===== src/rtl/counter_time_gen_if.sv =====
// Bundles the control and status signals of counter_time_gen.
// The warn signal exists only when COUNTER_TIME_WARN_EN is defined.
interface counter_time_gen_if #(
  parameter int W = 4
);
  logic         E;
  logic         LOAD;
  logic         DOWN;
  logic [W-1:0] LIMIT;
  logic [W-1:0] TEMPO;
  logic         tick;
  logic         end_time;
`ifdef COUNTER_TIME_WARN_EN
  logic         warn;

  modport master (
    output E, LOAD, DOWN, LIMIT,
    input  TEMPO, tick, end_time, warn
  );

  modport slave (
    input  E, LOAD, DOWN, LIMIT,
    output TEMPO, tick, end_time, warn
  );
`else
  modport master (
    output E, LOAD, DOWN, LIMIT,
    input  TEMPO, tick, end_time
  );

  modport slave (
    input  E, LOAD, DOWN, LIMIT,
    output TEMPO, tick, end_time
  );
`endif
endinterface


===== src/rtl/counter_time_gen.sv =====
// Round timer: prescales CLOCK_50 and counts TEMPO up to or down from a loaded limit.
// Optional warn output near the terminal value is enabled by COUNTER_TIME_WARN_EN.
module counter_time_gen #(
  parameter int CLK_HZ    = 50_000_000,
  parameter int TICK_HZ   = 1,
  parameter int W         = 4,
  parameter int WARN_LEFT = 3
) (
  input  logic                    CLOCK_50,
  input  logic                    R,
  counter_time_gen_if.slave       bus
);

  localparam int DIV = CLK_HZ / TICK_HZ;
  localparam int PW  = (DIV > 1) ? $clog2(DIV) : 1;
  localparam logic [PW-1:0] PRE_MAX = PW'(DIV - 1);

  if (DIV < 1 || WARN_LEFT < 0) begin : g_bad_param
    $error("counter_time_gen: DIV must be >= 1 and WARN_LEFT >= 0");
  end

  logic [PW-1:0] pre;
  logic [W-1:0]  lim_r;
  logic          mode_r;
  logic [W-1:0]  tempo_r;
  logic          tick_r;
  logic          end_r;

  logic [W-1:0]  term;
  logic [W-1:0]  next_tempo;

  always_comb begin
    term       = mode_r ? '0 : lim_r;
    next_tempo = mode_r ? (tempo_r - W'(1)) : (tempo_r + W'(1));
  end

  // Terminal check happens before the step so TEMPO can never wrap.
  always_ff @(posedge CLOCK_50 or negedge R) begin
    if (!R) begin
      pre     <= '0;
      lim_r   <= '1;
      mode_r  <= 1'b0;
      tempo_r <= '0;
      tick_r  <= 1'b0;
      end_r   <= 1'b0;
    end else if (bus.LOAD) begin
      lim_r   <= bus.LIMIT;
      mode_r  <= bus.DOWN;
      pre     <= '0;
      tick_r  <= 1'b0;
      tempo_r <= bus.DOWN ? bus.LIMIT : '0;
      end_r   <= (bus.LIMIT == '0);
    end else if (bus.E && !end_r) begin
      if (tempo_r == term) begin
        pre    <= '0;
        tick_r <= 1'b0;
        end_r  <= 1'b1;
      end else if (pre == PRE_MAX) begin
        pre     <= '0;
        tempo_r <= next_tempo;
        tick_r  <= 1'b1;
        end_r   <= (next_tempo == term);
      end else begin
        pre    <= pre + PW'(1);
        tick_r <= 1'b0;
      end
    end else begin
      tick_r <= 1'b0;
    end
  end

  assign bus.TEMPO    = tempo_r;
  assign bus.tick     = tick_r;
  assign bus.end_time = end_r;

`ifdef COUNTER_TIME_WARN_EN
  logic [W-1:0] remaining;

  always_comb begin
    remaining = mode_r ? tempo_r : (lim_r - tempo_r);
  end

  assign bus.warn = !end_r && (32'(remaining) <= $unsigned(WARN_LEFT));
`endif

endmodule


===== src/flat_wrapper.sv =====
// flat-port wrapper written by rule: the top's interface ports become plain ports
module counter_time_gen_flat 
#(
  parameter int CLK_HZ    = 50_000_000,
  parameter int TICK_HZ   = 1,
  parameter int W         = 4,
  parameter int WARN_LEFT = 3
)
  (CLOCK_50, R, bus_E, bus_LOAD, bus_DOWN, bus_LIMIT, bus_TEMPO, bus_tick, bus_end_time);
  counter_time_gen_if #(.W(W)) bus_i ();
  input  logic CLOCK_50;
  input  logic R;
  input wire logic [$bits(bus_i.E)-1:0] bus_E;
  input wire logic [$bits(bus_i.LOAD)-1:0] bus_LOAD;
  input wire logic [$bits(bus_i.DOWN)-1:0] bus_DOWN;
  input wire logic [$bits(bus_i.LIMIT)-1:0] bus_LIMIT;
  output wire logic [$bits(bus_i.TEMPO)-1:0] bus_TEMPO;
  output wire logic [$bits(bus_i.tick)-1:0] bus_tick;
  output wire logic [$bits(bus_i.end_time)-1:0] bus_end_time;
  assign bus_i.E = bus_E;
  assign bus_i.LOAD = bus_LOAD;
  assign bus_i.DOWN = bus_DOWN;
  assign bus_i.LIMIT = bus_LIMIT;
  assign bus_TEMPO = bus_i.TEMPO;
  assign bus_tick = bus_i.tick;
  assign bus_end_time = bus_i.end_time;
  counter_time_gen #(.CLK_HZ(CLK_HZ), .TICK_HZ(TICK_HZ), .W(W), .WARN_LEFT(WARN_LEFT)) u_core (.CLOCK_50(CLOCK_50), .R(R), .bus(bus_i));
endmodule

===== config.mk =====
export PLATFORM = ihp-sg13g2
export DESIGN_NAME = counter_time_gen_flat
export DESIGN_NICKNAME = d
export VERILOG_FILES = /design/src/rtl/counter_time_gen_if.sv /design/src/rtl/counter_time_gen.sv /design/src/flat_wrapper.sv
export SDC_FILE = /design/constraint.sdc
export NUM_CORES = 1
export LEC_CHECK = 0
export BUFFER_PORTS_ARGS = -buffer_cell sg13g2_buf_1
export CELL_PAD_IN_SITES_DETAIL_PLACEMENT = 1
export CELL_PAD_IN_SITES_GLOBAL_PLACEMENT = 2
export CORE_MARGIN = 20
export CORE_UTILIZATION = 40
export DETAILED_ROUTE_END_ITERATION = 8
export GPL_TIMING_DRIVEN = 0
export PLACE_DENSITY_LB_ADDON = 0.05
export SLEW_MARGIN = 20
export SYNTH_ARGS = -nofsm -noshare
export SYNTH_HDL_FRONTEND = slang
export SYNTH_SLANG_ARGS = --single-unit
export TNS_END_PERCENT = 10

===== constraint.sdc =====
create_clock -name CLOCK_50 -period 1.7 [get_ports CLOCK_50]
set_input_delay 0.34 -clock CLOCK_50 [delete_from_list [all_inputs] [get_ports CLOCK_50]]
set_output_delay 0.34 -clock CLOCK_50 [all_outputs]
set_load 0.02 [all_outputs]

==> results of run 1 <==
## layout make-up
type	count	area share, %
Multi-Input combinational cell	271	50.8
Sequential cell	37	33.8
Timing Repair Buffer	50	7.36
Buffer	20	3.68
Clock buffer	9	2.43
Inverter	15	1.55
Clock inverter	3	0.304
## cell families after synthesis
family,synth area share [%]
compound gates,14.6
xor+xnor,1.51
simple gates,38.1
mux,2.27
buf+inv,5.68
flops,37.8
## layer usage
layer / global-route usage [%] / share of wire (%)
Metal2: 17.3 / 50
Metal3: 12.6 / 48
Metal4: 0 / 1.9
Metal5: 0 / 0
## critical path: stages, from the launching register on
cell	delay, ns
dfrbpq_2	0.24
buf_2	0.10
buf_2	0.14
nand2b_1	0.10
a21oi_1	0.09
o21ai_1	0.12
a22oi_1	0.11
buf_4	0.14
buf_2	0.11
buf_4	0.13
nor3_1	0.05
a21o_1	0.11
## cells in the mapped netlist
master and instances:
buf_2 7, nor2b_1 7, buf_8 1, a221oi_1 5
xor2_1 2, and2_1 12, o21ai_1 24, and4_1 4
or4_1 5, inv_2 1, nor2_1 32, or3_1 5
nand2b_1 9, a21o_1 17, nor3_1 11, nor3_2 1
dfrbpq_1 37, xnor2_1 3, inv_1 14, or2_1 6
nand2_1 39, nor4_1 11, mux2_1 6, a22oi_1 7
buf_4 2, nand3_1 24, nand4_1 10, buf_1 10
a21oi_1 13, nand3b_1 16, nor4_2 2
## stage by stage
stage | setup TNS (ns) | total power [mW]
finish | 0 | 2.33
global route | -0.00855 | 2.47
CTS | 0 | 2.33
global placement | -0.0520 | 1.84
floorplan | 0 | 1.69
detailed placement | -2.81 | 1.89
## path summary, 6_finish.rpt
path,depth (start not counted),endpoint,startpoint
min in group asynchronous,2,u_core.pre[1]$_DFFE_PN0P_,R
max reg2reg,11,u_core.pre[5]$_DFFE_PN0P_,u_core.mode_r$_DFFE_PN0P_
max,11,u_core.pre[5]$_DFFE_PN0P_,u_core.mode_r$_DFFE_PN0P_
max in group asynchronous,3,u_core.bus.tick$_DFF_PN0_,R
min,2,u_core.lim_r[0]$_DFFE_PN1P_,bus_LIMIT[0]
min reg2reg,1,u_core.pre[0]$_DFFE_PN0P_,u_core.pre[0]$_DFFE_PN0P_
## sequential cells by signal, summed over array words and instances, names as in the netlist
name and flops:
u_core.bus.TEMPO 4, u_core.bus.end_time 1, u_core.pre 26, u_core.bus.tick 1, u_core.lim_r 4, u_core.mode_r 1
## power groups by stage
stage               Sequential, mW  Combinational (mW)  Clock [mW]
floorplan                     1.34               0.352           0
global placement              1.34               0.504           0
detailed placement            1.34               0.548           0
CTS                           1.32               0.562       0.444
global route                  1.34               0.650       0.484
finish                        1.33               0.583       0.423
## timing repair
item / CTS / global route
setup buffers: 2 / 10
setup endpoints to repair: 24 / 26
gates resized for setup: 7 / 10
pin swaps: 3 / 5
==> flow_summary.toml, run 1 <==
[place]
placed_area_mm2 = 0.00507
post-place-ws_ns = -0.177
numPortBuffers = 14
dp_hpwl_um = 8700
dp_cells = 381
gp_congestion = 0.481

[floorplan]
die_area_mm2 = 0.0223
fp.coreArea_mm2 = 0.0115
num_io_pins = 15
rows = 28
die_h_um = 149
start_util_pct = 41.6
tap-cell-count = 0
die_width_um = 149

[global_route]
grt_pass1_wl_um = 18200
grt_overflow_total = 0
grt_max_degree = 9
grt.total_usage_pct = 7.36
antenna_found_initial = 0
grt_pass1_vias = 2824

[detailed_routing]
dr.pass1.iters = 4
metal4_length_um = 222
wire_per_inst_um = 28.5
wirelength_um = 11500
ant_nets = 0
drc = 0
via_per_inst = 6.46
metal3_length_um = 5530
wirelength_metal2_um = 5790
drtIter0Drc = 151
via_count = 2617

[logic_synthesis]
seq_area_frac_synth_pct = 37.8
synth_area_mm2 = 0.00479
synth_top_area_cell = "dfrbpq_1"
yosys.area.top_type_share_pct = 37.8
synthesis.nets = 352
yosys-top-cells-area = "dfrbpq_1 38%, nand2_1 5.9%, nor2_1 4.8%, nand3_1 4.5%, o21ai_1 4.5%"
ys_ff_latch = 37
yosysUniqueCellTypes = 31
syn-mean-instance-area_um2 = 14.0
yosys_warnings = 1
synth_cells = 343

[outcome]
status = "finished clean"

[finish]
seqCellArea_mm2 = 0.00182
design_area_mm2 = 0.00537
drive_gt1_share_pct = 9.63
nNetsFinal = 413
fill_cells = 850
num_antenna_cells = 0
fin_util_pct = 46.6
multi_input_area_mm2 = 0.00273
instances_no_fill = 405
area_growth_pct = 12.1
layout_common_cells = "49 x buf_1, 39 x nand2_1, 34 x dfrbpq_1"
final_common_cell = "buf_1"

[cts]
cts_tree = "done"
clock-sinks = 37
cts_hold_buf = 0
cts_inserted_buffers = 9
clockRootBuffer = "buf_4"
clkTransAtPathRegs_ns = 0.05
clock_latency_ns = 0.23
cts-htree-levels = 3
ctsLongestPathBuffers = 2

[timing]
period_needed_ns = 1.57
fin_ws_ns = 0.131
whs_ns = 0.283
slew_headroom_pct = 89.5
finalSetupViolations = 0
hold_viol_final = 0
worst_clock_skew_ns = 0.00935
fmax_ghz = 0.637
finalMaxSlewViolations = 0
tightestPinTransition_ns = 0.262
drv_fanout = 0
period_share_pct = 92.3

[worst_hold_path]
min_path_type = "input port to flop"

[power]
power_frac_comb_pct = 25.0
internal-power_mw = 1.71
sw_frac_of_total_pct = 26.8
clockPowerShare_pct = 18.1
p_per_area_mw_per_mm2 = 434
p_leak_nw = 364
p_sw_mw = 0.625
seq_power_share_pct = 56.9
ir_worst_vdd_mv = 3.83

[setup_path]
critPathLaunchType = "flop"
critPathArrivalTime_ns = 1.68
worstSetupPathType = "flop to flop"
required_ns = 1.81
cp-end-kind = "flop"
r2r_setup_slack_ns = 0.13
cp_max_fo = 8

[run]
max_cap_viol_count = 0
Power figures use the tool's default switching activity.
==> run 2, diff against run 1 <==
--- a/config.mk
+++ b/config.mk
@@ -6,11 +6,10 @@
 export NUM_CORES = 1
 export LEC_CHECK = 0
 export BUFFER_PORTS_ARGS = -buffer_cell sg13g2_buf_1
-export CELL_PAD_IN_SITES_DETAIL_PLACEMENT = 1
-export CELL_PAD_IN_SITES_GLOBAL_PLACEMENT = 2
 export CORE_MARGIN = 20
-export CORE_UTILIZATION = 40
+export CORE_UTILIZATION = 50
 export DETAILED_ROUTE_END_ITERATION = 8
+export GPL_ROUTABILITY_DRIVEN = 0
 export GPL_TIMING_DRIVEN = 0
 export PLACE_DENSITY_LB_ADDON = 0.05
 export SLEW_MARGIN = 20
==> flow_summary.toml, run 2 (synthesized netlist as in run 1, its figures left out) <==
[detailed_routing]
drc = 0
dr.pass1.iters = 4
drtIter0Drc = 199
wirelength_um = 9720
via_per_inst = 6.60
metal4_length_um = 299
via_count = 2628
metal3_length_um = 4510
wire_per_inst_um = 24.4
dr.max_layer_used = "Metal5"
wirelength_metal2_um = 4910
ant_nets = 0

[cts]
cts_tree = "done"
cts_inserted_buffers = 9
clock_latency_ns = 0.23
ctsLongestPathBuffers = 2
clock-sinks = 37
clockRootBuffer = "buf_4"
clkTransAtPathRegs_ns = 0.04
cts-htree-levels = 3

[finish]
fin_util_pct = 57.5
nNetsFinal = 406
num_antenna_cells = 0
top_register = "u_core.pre"
drive_gt1_share_pct = 9.30
final_common_cell = "buf_1"
area_growth_pct = 10.4
fill_cells = 531
largest_reg_flops = 26
layout_common_cells = "41 x buf_1, 39 x nand2_1, 36 x dfrbpq_1"

[setup_path]
critPathTopFamily = "buffers and inverters"
crit_path_top_delay_cell = "dfrbpq_1"
cp_max_fo = 8
critPathArrivalTime_ns = 1.71
cp_num_buf_inv = 5
worstReg2RegStart = "u_core.bus.TEMPO[2]$_DFFE_PN0P_"
critPathLaunchType = "flop"
worstSetupPathType = "flop to flop"
cp-end-kind = "flop"
crit_chain = "buf_2, buf_2, nand2b_1, nand2_1, o21ai_1, a22oi_1, buf_2, buf_2, buf_2, nor3_1, a21o_1"
max_stage_delay_ns = 0.23
r2r-end = "u_core.pre[1]$_DFFE_PN0P_"
crit_top_cell = "buf_2"
required_ns = 1.82
r2r_cells = 11
r2r_setup_slack_ns = 0.11

[global_route]
grt_overflow_total = 0
grt.total_usage_pct = 7.06
grt_pass1_vias = 2561
antenna_found_initial = 0
grt_max_degree = 9
grt_pass1_wl_um = 15500

[worst_hold_path]
hold_depth = 2
min-delay-start = "bus_LIMIT[0]"
min_path_type = "input port to flop"
hold-path-endpoint = "u_core.lim_r[0]$_DFFE_PN1P_"

[floorplan]
fp.coreArea_mm2 = 0.00921
die_width_um = 138
start_util_pct = 52.1
die_area_mm2 = 0.0190
die_h_um = 138
tap-cell-count = 0
rows = 25
num_io_pins = 15

[power]
p_leak_nw = 264
ir_worst_vdd_mv = 3.82
power.total_mw = 2.27
p_per_area_mw_per_mm2 = 430

[timing]
finalMaxSlewViolations = 0
period_needed_ns = 1.59
worst_clock_skew_ns = 0.00557
finalSetupViolations = 0
hold_viol_final = 0
tightestPinTransition_ns = 0.373
period_share_pct = 93.6
fmax_ghz = 0.628
drv_fanout = 0
rsz0062_at_grt = "yes"
slew_headroom_pct = 85.1

[place]
numPortBuffers = 14
dp_hpwl_um = 7370

[outcome]
status = "finished clean"

[run]
max_cap_viol_count = 0
==> run 2: changes by cell type in the layout (fill, tap and decap cells not counted) <==
cell,delta
buf_1,-8
buf_2,+4
buf_4,-3
dfrbpq_1,+2
dfrbpq_2,-2
nor4_1,+1
nor4_2,-1
==> run 2: final cells by class <==
class | instances | area, um2 | area share (%)
clock buffer | 9 | 131 | 2.47
buffer | 20 | 192 | 3.63
inverter | 15 | 83.5 | 1.58
multi-input combinational | 271 | 2720 | 51.4
sequential | 37 | 1810 | 34.3
clock inverter | 3 | 16.3 | 0.309
timing repair buffer | 43 | 336 | 6.34
==> run 2: worst max-delay path by stage <==
stage / slack [ns] / depth (start not counted) / from / endpoint
floorplan: 0.37 / 6 / u_core.bus.TEMPO[1]$_DFFE_PN0P_ / u_core.bus.TEMPO[3]$_DFFE_PN0P_
global placement: 0.18 / 6 / u_core.bus.TEMPO[1]$_DFFE_PN0P_ / u_core.bus.TEMPO[3]$_DFFE_PN0P_
detailed placement: -0.12 / 11 / u_core.mode_r$_DFFE_PN0P_ / u_core.pre[5]$_DFFE_PN0P_
CTS: 0.005 / 11 / u_core.mode_r$_DFFE_PN0P_ / u_core.pre[1]$_DFFE_PN0P_
global route: -0.001 / 11 / u_core.bus.TEMPO[2]$_DFFE_PN0P_ / u_core.pre[1]$_DFFE_PN0P_
finish: 0.11 / 11 / u_core.bus.TEMPO[2]$_DFFE_PN0P_ / u_core.pre[1]$_DFFE_PN0P_
==> run 2: routing by layer <==
metal,track usage (%),vias to the layer above
Metal5,0,-
Metal1,-,1359
Metal3,11.7,58
Metal4,0.195,6
Metal2,16.9,1205
==> run 2: through the flow <==
step | hold WS, ns | TNS [ns] | instances | cell area (um2) | setup slack (ns)
floorplan | 0.279 | 0 | 343 | 4790 | 0.374
global placement | 0.315 | 0 | 357 | 4900 | 0.178
detailed placement | 0.317 | -0.810 | 381 | 5070 | -0.121
CTS | 0.273 | 0 | 393 | 5220 | 0.00468
global route | 0.268 | -0.000957 | 398 | 5290 | -0.000957
finish | 0.275 | 0 | 398 | 5290 | 0.109
==> run 2: where the power goes <==
group | total, mW | switching [mW] | internal (mW)
Clock | 0.416 | 0.216 | 0.199
Combinational | 0.538 | 0.315 | 0.223
Sequential | 1.32 | 0.0556 | 1.26
==> run 2: repair_timing <==
item / CTS / global route
hold buffers: 0 / 0
pin swaps: 0 / 3
setup endpoints to repair: 13 / 27
setup buffers: 0 / 5
gates resized for setup: 3 / 9
==> run 3, diff against run 2 <==
--- a/config.mk
+++ b/config.mk
@@ -9,9 +9,10 @@
 export CORE_MARGIN = 20
 export CORE_UTILIZATION = 50
 export DETAILED_ROUTE_END_ITERATION = 8
-export GPL_ROUTABILITY_DRIVEN = 0
+export GPL_ROUTABILITY_DRIVEN = 1
 export GPL_TIMING_DRIVEN = 0
-export PLACE_DENSITY_LB_ADDON = 0.05
+export PLACE_DENSITY = 0.71
+export REMOVE_ABC_BUFFERS = 1
 export SLEW_MARGIN = 20
 export SYNTH_ARGS = -nofsm -noshare
 export SYNTH_HDL_FRONTEND = slang
==> flow_summary.toml, run 3 (synthesized netlist as in run 1, its figures left out) <==
[floorplan]
die_h_um = 138
die_width_um = 138
fp.coreArea_mm2 = 0.00921
start_util_pct = 52.1
rows = 25
die_area_mm2 = 0.0190
tap-cell-count = 0
num_io_pins = 15

[power]
ir_worst_vdd_mv = 5.35
seq_power_share_pct = 58.2
power.total_mw = 2.25
power_frac_comb_pct = 24.0
p_leak_nw = 268
sw_frac_of_total_pct = 25.3
clockPowerShare_pct = 17.8
p_sw_mw = 0.569
p_per_area_mw_per_mm2 = 429
internal-power_mw = 1.68

[detailed_routing]
metal4_length_um = 663
ant_nets = 0
wire_per_inst_um = 24.2
metal3_length_um = 4130
wirelength_metal2_um = 4820
dr.pass1.iters = 4
drc = 0
via_count = 2609
via_per_inst = 6.57
wirelength_um = 9610
drtIter0Drc = 166

[run]
max_cap_viol_count = 0

[worst_hold_path]
min_path_type = "input port to flop"

[global_route]
grt.total_usage_pct = 7.01
grt_max_degree = 9
antenna_found_initial = 0
grt_pass1_wl_um = 15600
grt_overflow_total = 0
grt_pass1_vias = 2548

[setup_path]
cp_num_buf_inv = 4
critPathTopFamily = "compound AO/OA/AOI/OAI gates"
cp-end-kind = "flop"
crit_chain = "buf_2, buf_4, nand2b_1, o21ai_1, a221oi_1, o21ai_1, buf_1, buf_1, or4_1, a22oi_1"
critPathLaunchType = "flop"
cp_max_fo = 8
max_stage_delay_ns = 0.22
worstSetupPathType = "flop to flop"
critPathArrivalTime_ns = 1.69
crit_path_top_delay_cell = "a221oi_1"
required_ns = 1.80

[timing]
tns_ns = 0
slew_headroom_pct = 89.2
period_share_pct = 93.8
fmax_ghz = 0.627
tightestPinTransition_ns = 0.271
drv_fanout = 0
rsz0062_at_grt = "yes"
finalMaxSlewViolations = 0
finalSetupViolations = 0
period_needed_ns = 1.59
whs_ns = 0.293
worst_clock_skew_ns = 0.00392
hold_viol_final = 0

[finish]
top_register = "u_core.pre"
nNetsFinal = 405
num_antenna_cells = 0
area_growth_pct = 9.42
design_area_mm2 = 0.00525
final_common_cell = "buf_1"
layout_common_cells = "49 x buf_1, 39 x nand2_1, 37 x dfrbpq_1"
drive_gt1_share_pct = 7.30
largest_reg_flops = 26
instances_no_fill = 397

[place]
placed_area_mm2 = 0.00497
numPortBuffers = 14
dp_hpwl_um = 7110
dp_cells = 373
gp_congestion = 0.486

[cts]
clock_latency_ns = 0.22
cts_inserted_buffers = 9
clock-sinks = 37
cts_tree = "done"
clockRootBuffer = "buf_4"
cts-htree-levels = 3
clkTransAtPathRegs_ns = 0.04
ctsLongestPathBuffers = 2
cts_hold_buf = 0

[outcome]
status = "finished clean"
[run 3: cell count changes in the layout (fill, tap and decap cells not counted), sizes merged]
cell and change:
buf -1
[run 3: area by class of cell]
cell class	instances	area [um2]
Clock buffer	9	131
Multi-Input combinational cell	271	2720
Timing Repair Buffer	62	479
Inverter	15	87.1
Fill cell	523	3960
Sequential cell	37	1810
Clock inverter	3	16.3
[run 3: timing repair]
action,4_1_cts,5_1_grt
setup buffers,4,8
hold endpoints to repair,0,0
setup endpoints to repair,24,23
resized for setup,6,9
pin swaps,3,4
[run 3: per-stage QoR]
step	util, %	setup slack [ns]
2_1_floorplan	-	-0.206
3_3_place_gp	51.1	-0.640
3_5_place_dp	54.0	-0.184
4_1_cts	56.1	0.0289
5_1_grt	57.0	-0.0240
6_report	57.0	0.106
[run 3: power groups by stage]
stage | Combinational (mW) | Sequential (mW) | Clock, mW
2_1_floorplan | 0.287 | 1.37 | 0
6_report | 0.540 | 1.31 | 0.401
5_1_grt | 0.602 | 1.32 | 0.446
3_5_place_dp | 0.506 | 1.32 | 0
3_3_place_gp | 0.402 | 1.38 | 0
4_1_cts | 0.520 | 1.31 | 0.411
[run 3: path summary, 6_finish.rpt]
path                                                  from                          end  slack [ns]  depth (start not counted)
setup / recovery           u_core.bus.TEMPO[2]$_DFFE_PN0P_   u_core.pre[13]$_DFFE_PN0P_        0.11                         10
hold reg to reg                  u_core.pre[5]$_DFFE_PN0P_    u_core.pre[5]$_DFFE_PN0P_        0.33                          1
hold / removal                                bus_LIMIT[2]  u_core.lim_r[2]$_DFFE_PN1P_        0.29                          2
max in group asynchronous                                R   u_core.pre[20]$_DFFE_PN0P_        0.64                          4
min in group asynchronous                                R   u_core.pre[23]$_DFFE_PN0P_        0.43                          2
setup reg to reg           u_core.bus.TEMPO[2]$_DFFE_PN0P_   u_core.pre[13]$_DFFE_PN0P_        0.11                         10
[run 3: metal layers]
metal   vias to the layer above  global-route usage (%)  share of wire, %
Metal1                     1352                       -                 -
Metal2                     1163                    18.8                50
Metal3                       94                    10.3                43
Metal4                        0                       0               6.9
Metal5                        -                       0                 0
[run 3: worst reg2reg max path, stage by stage (launching register included)]
cell	delay (ns)
dfrbpq_1	0.18
buf_2	0.12
buf_4	0.13
nand2b_1	0.09
o21ai_1	0.08
a221oi_1	0.22
o21ai_1	0.13
buf_1	0.09
buf_1	0.13
or4_1	0.23
a22oi_1	0.08
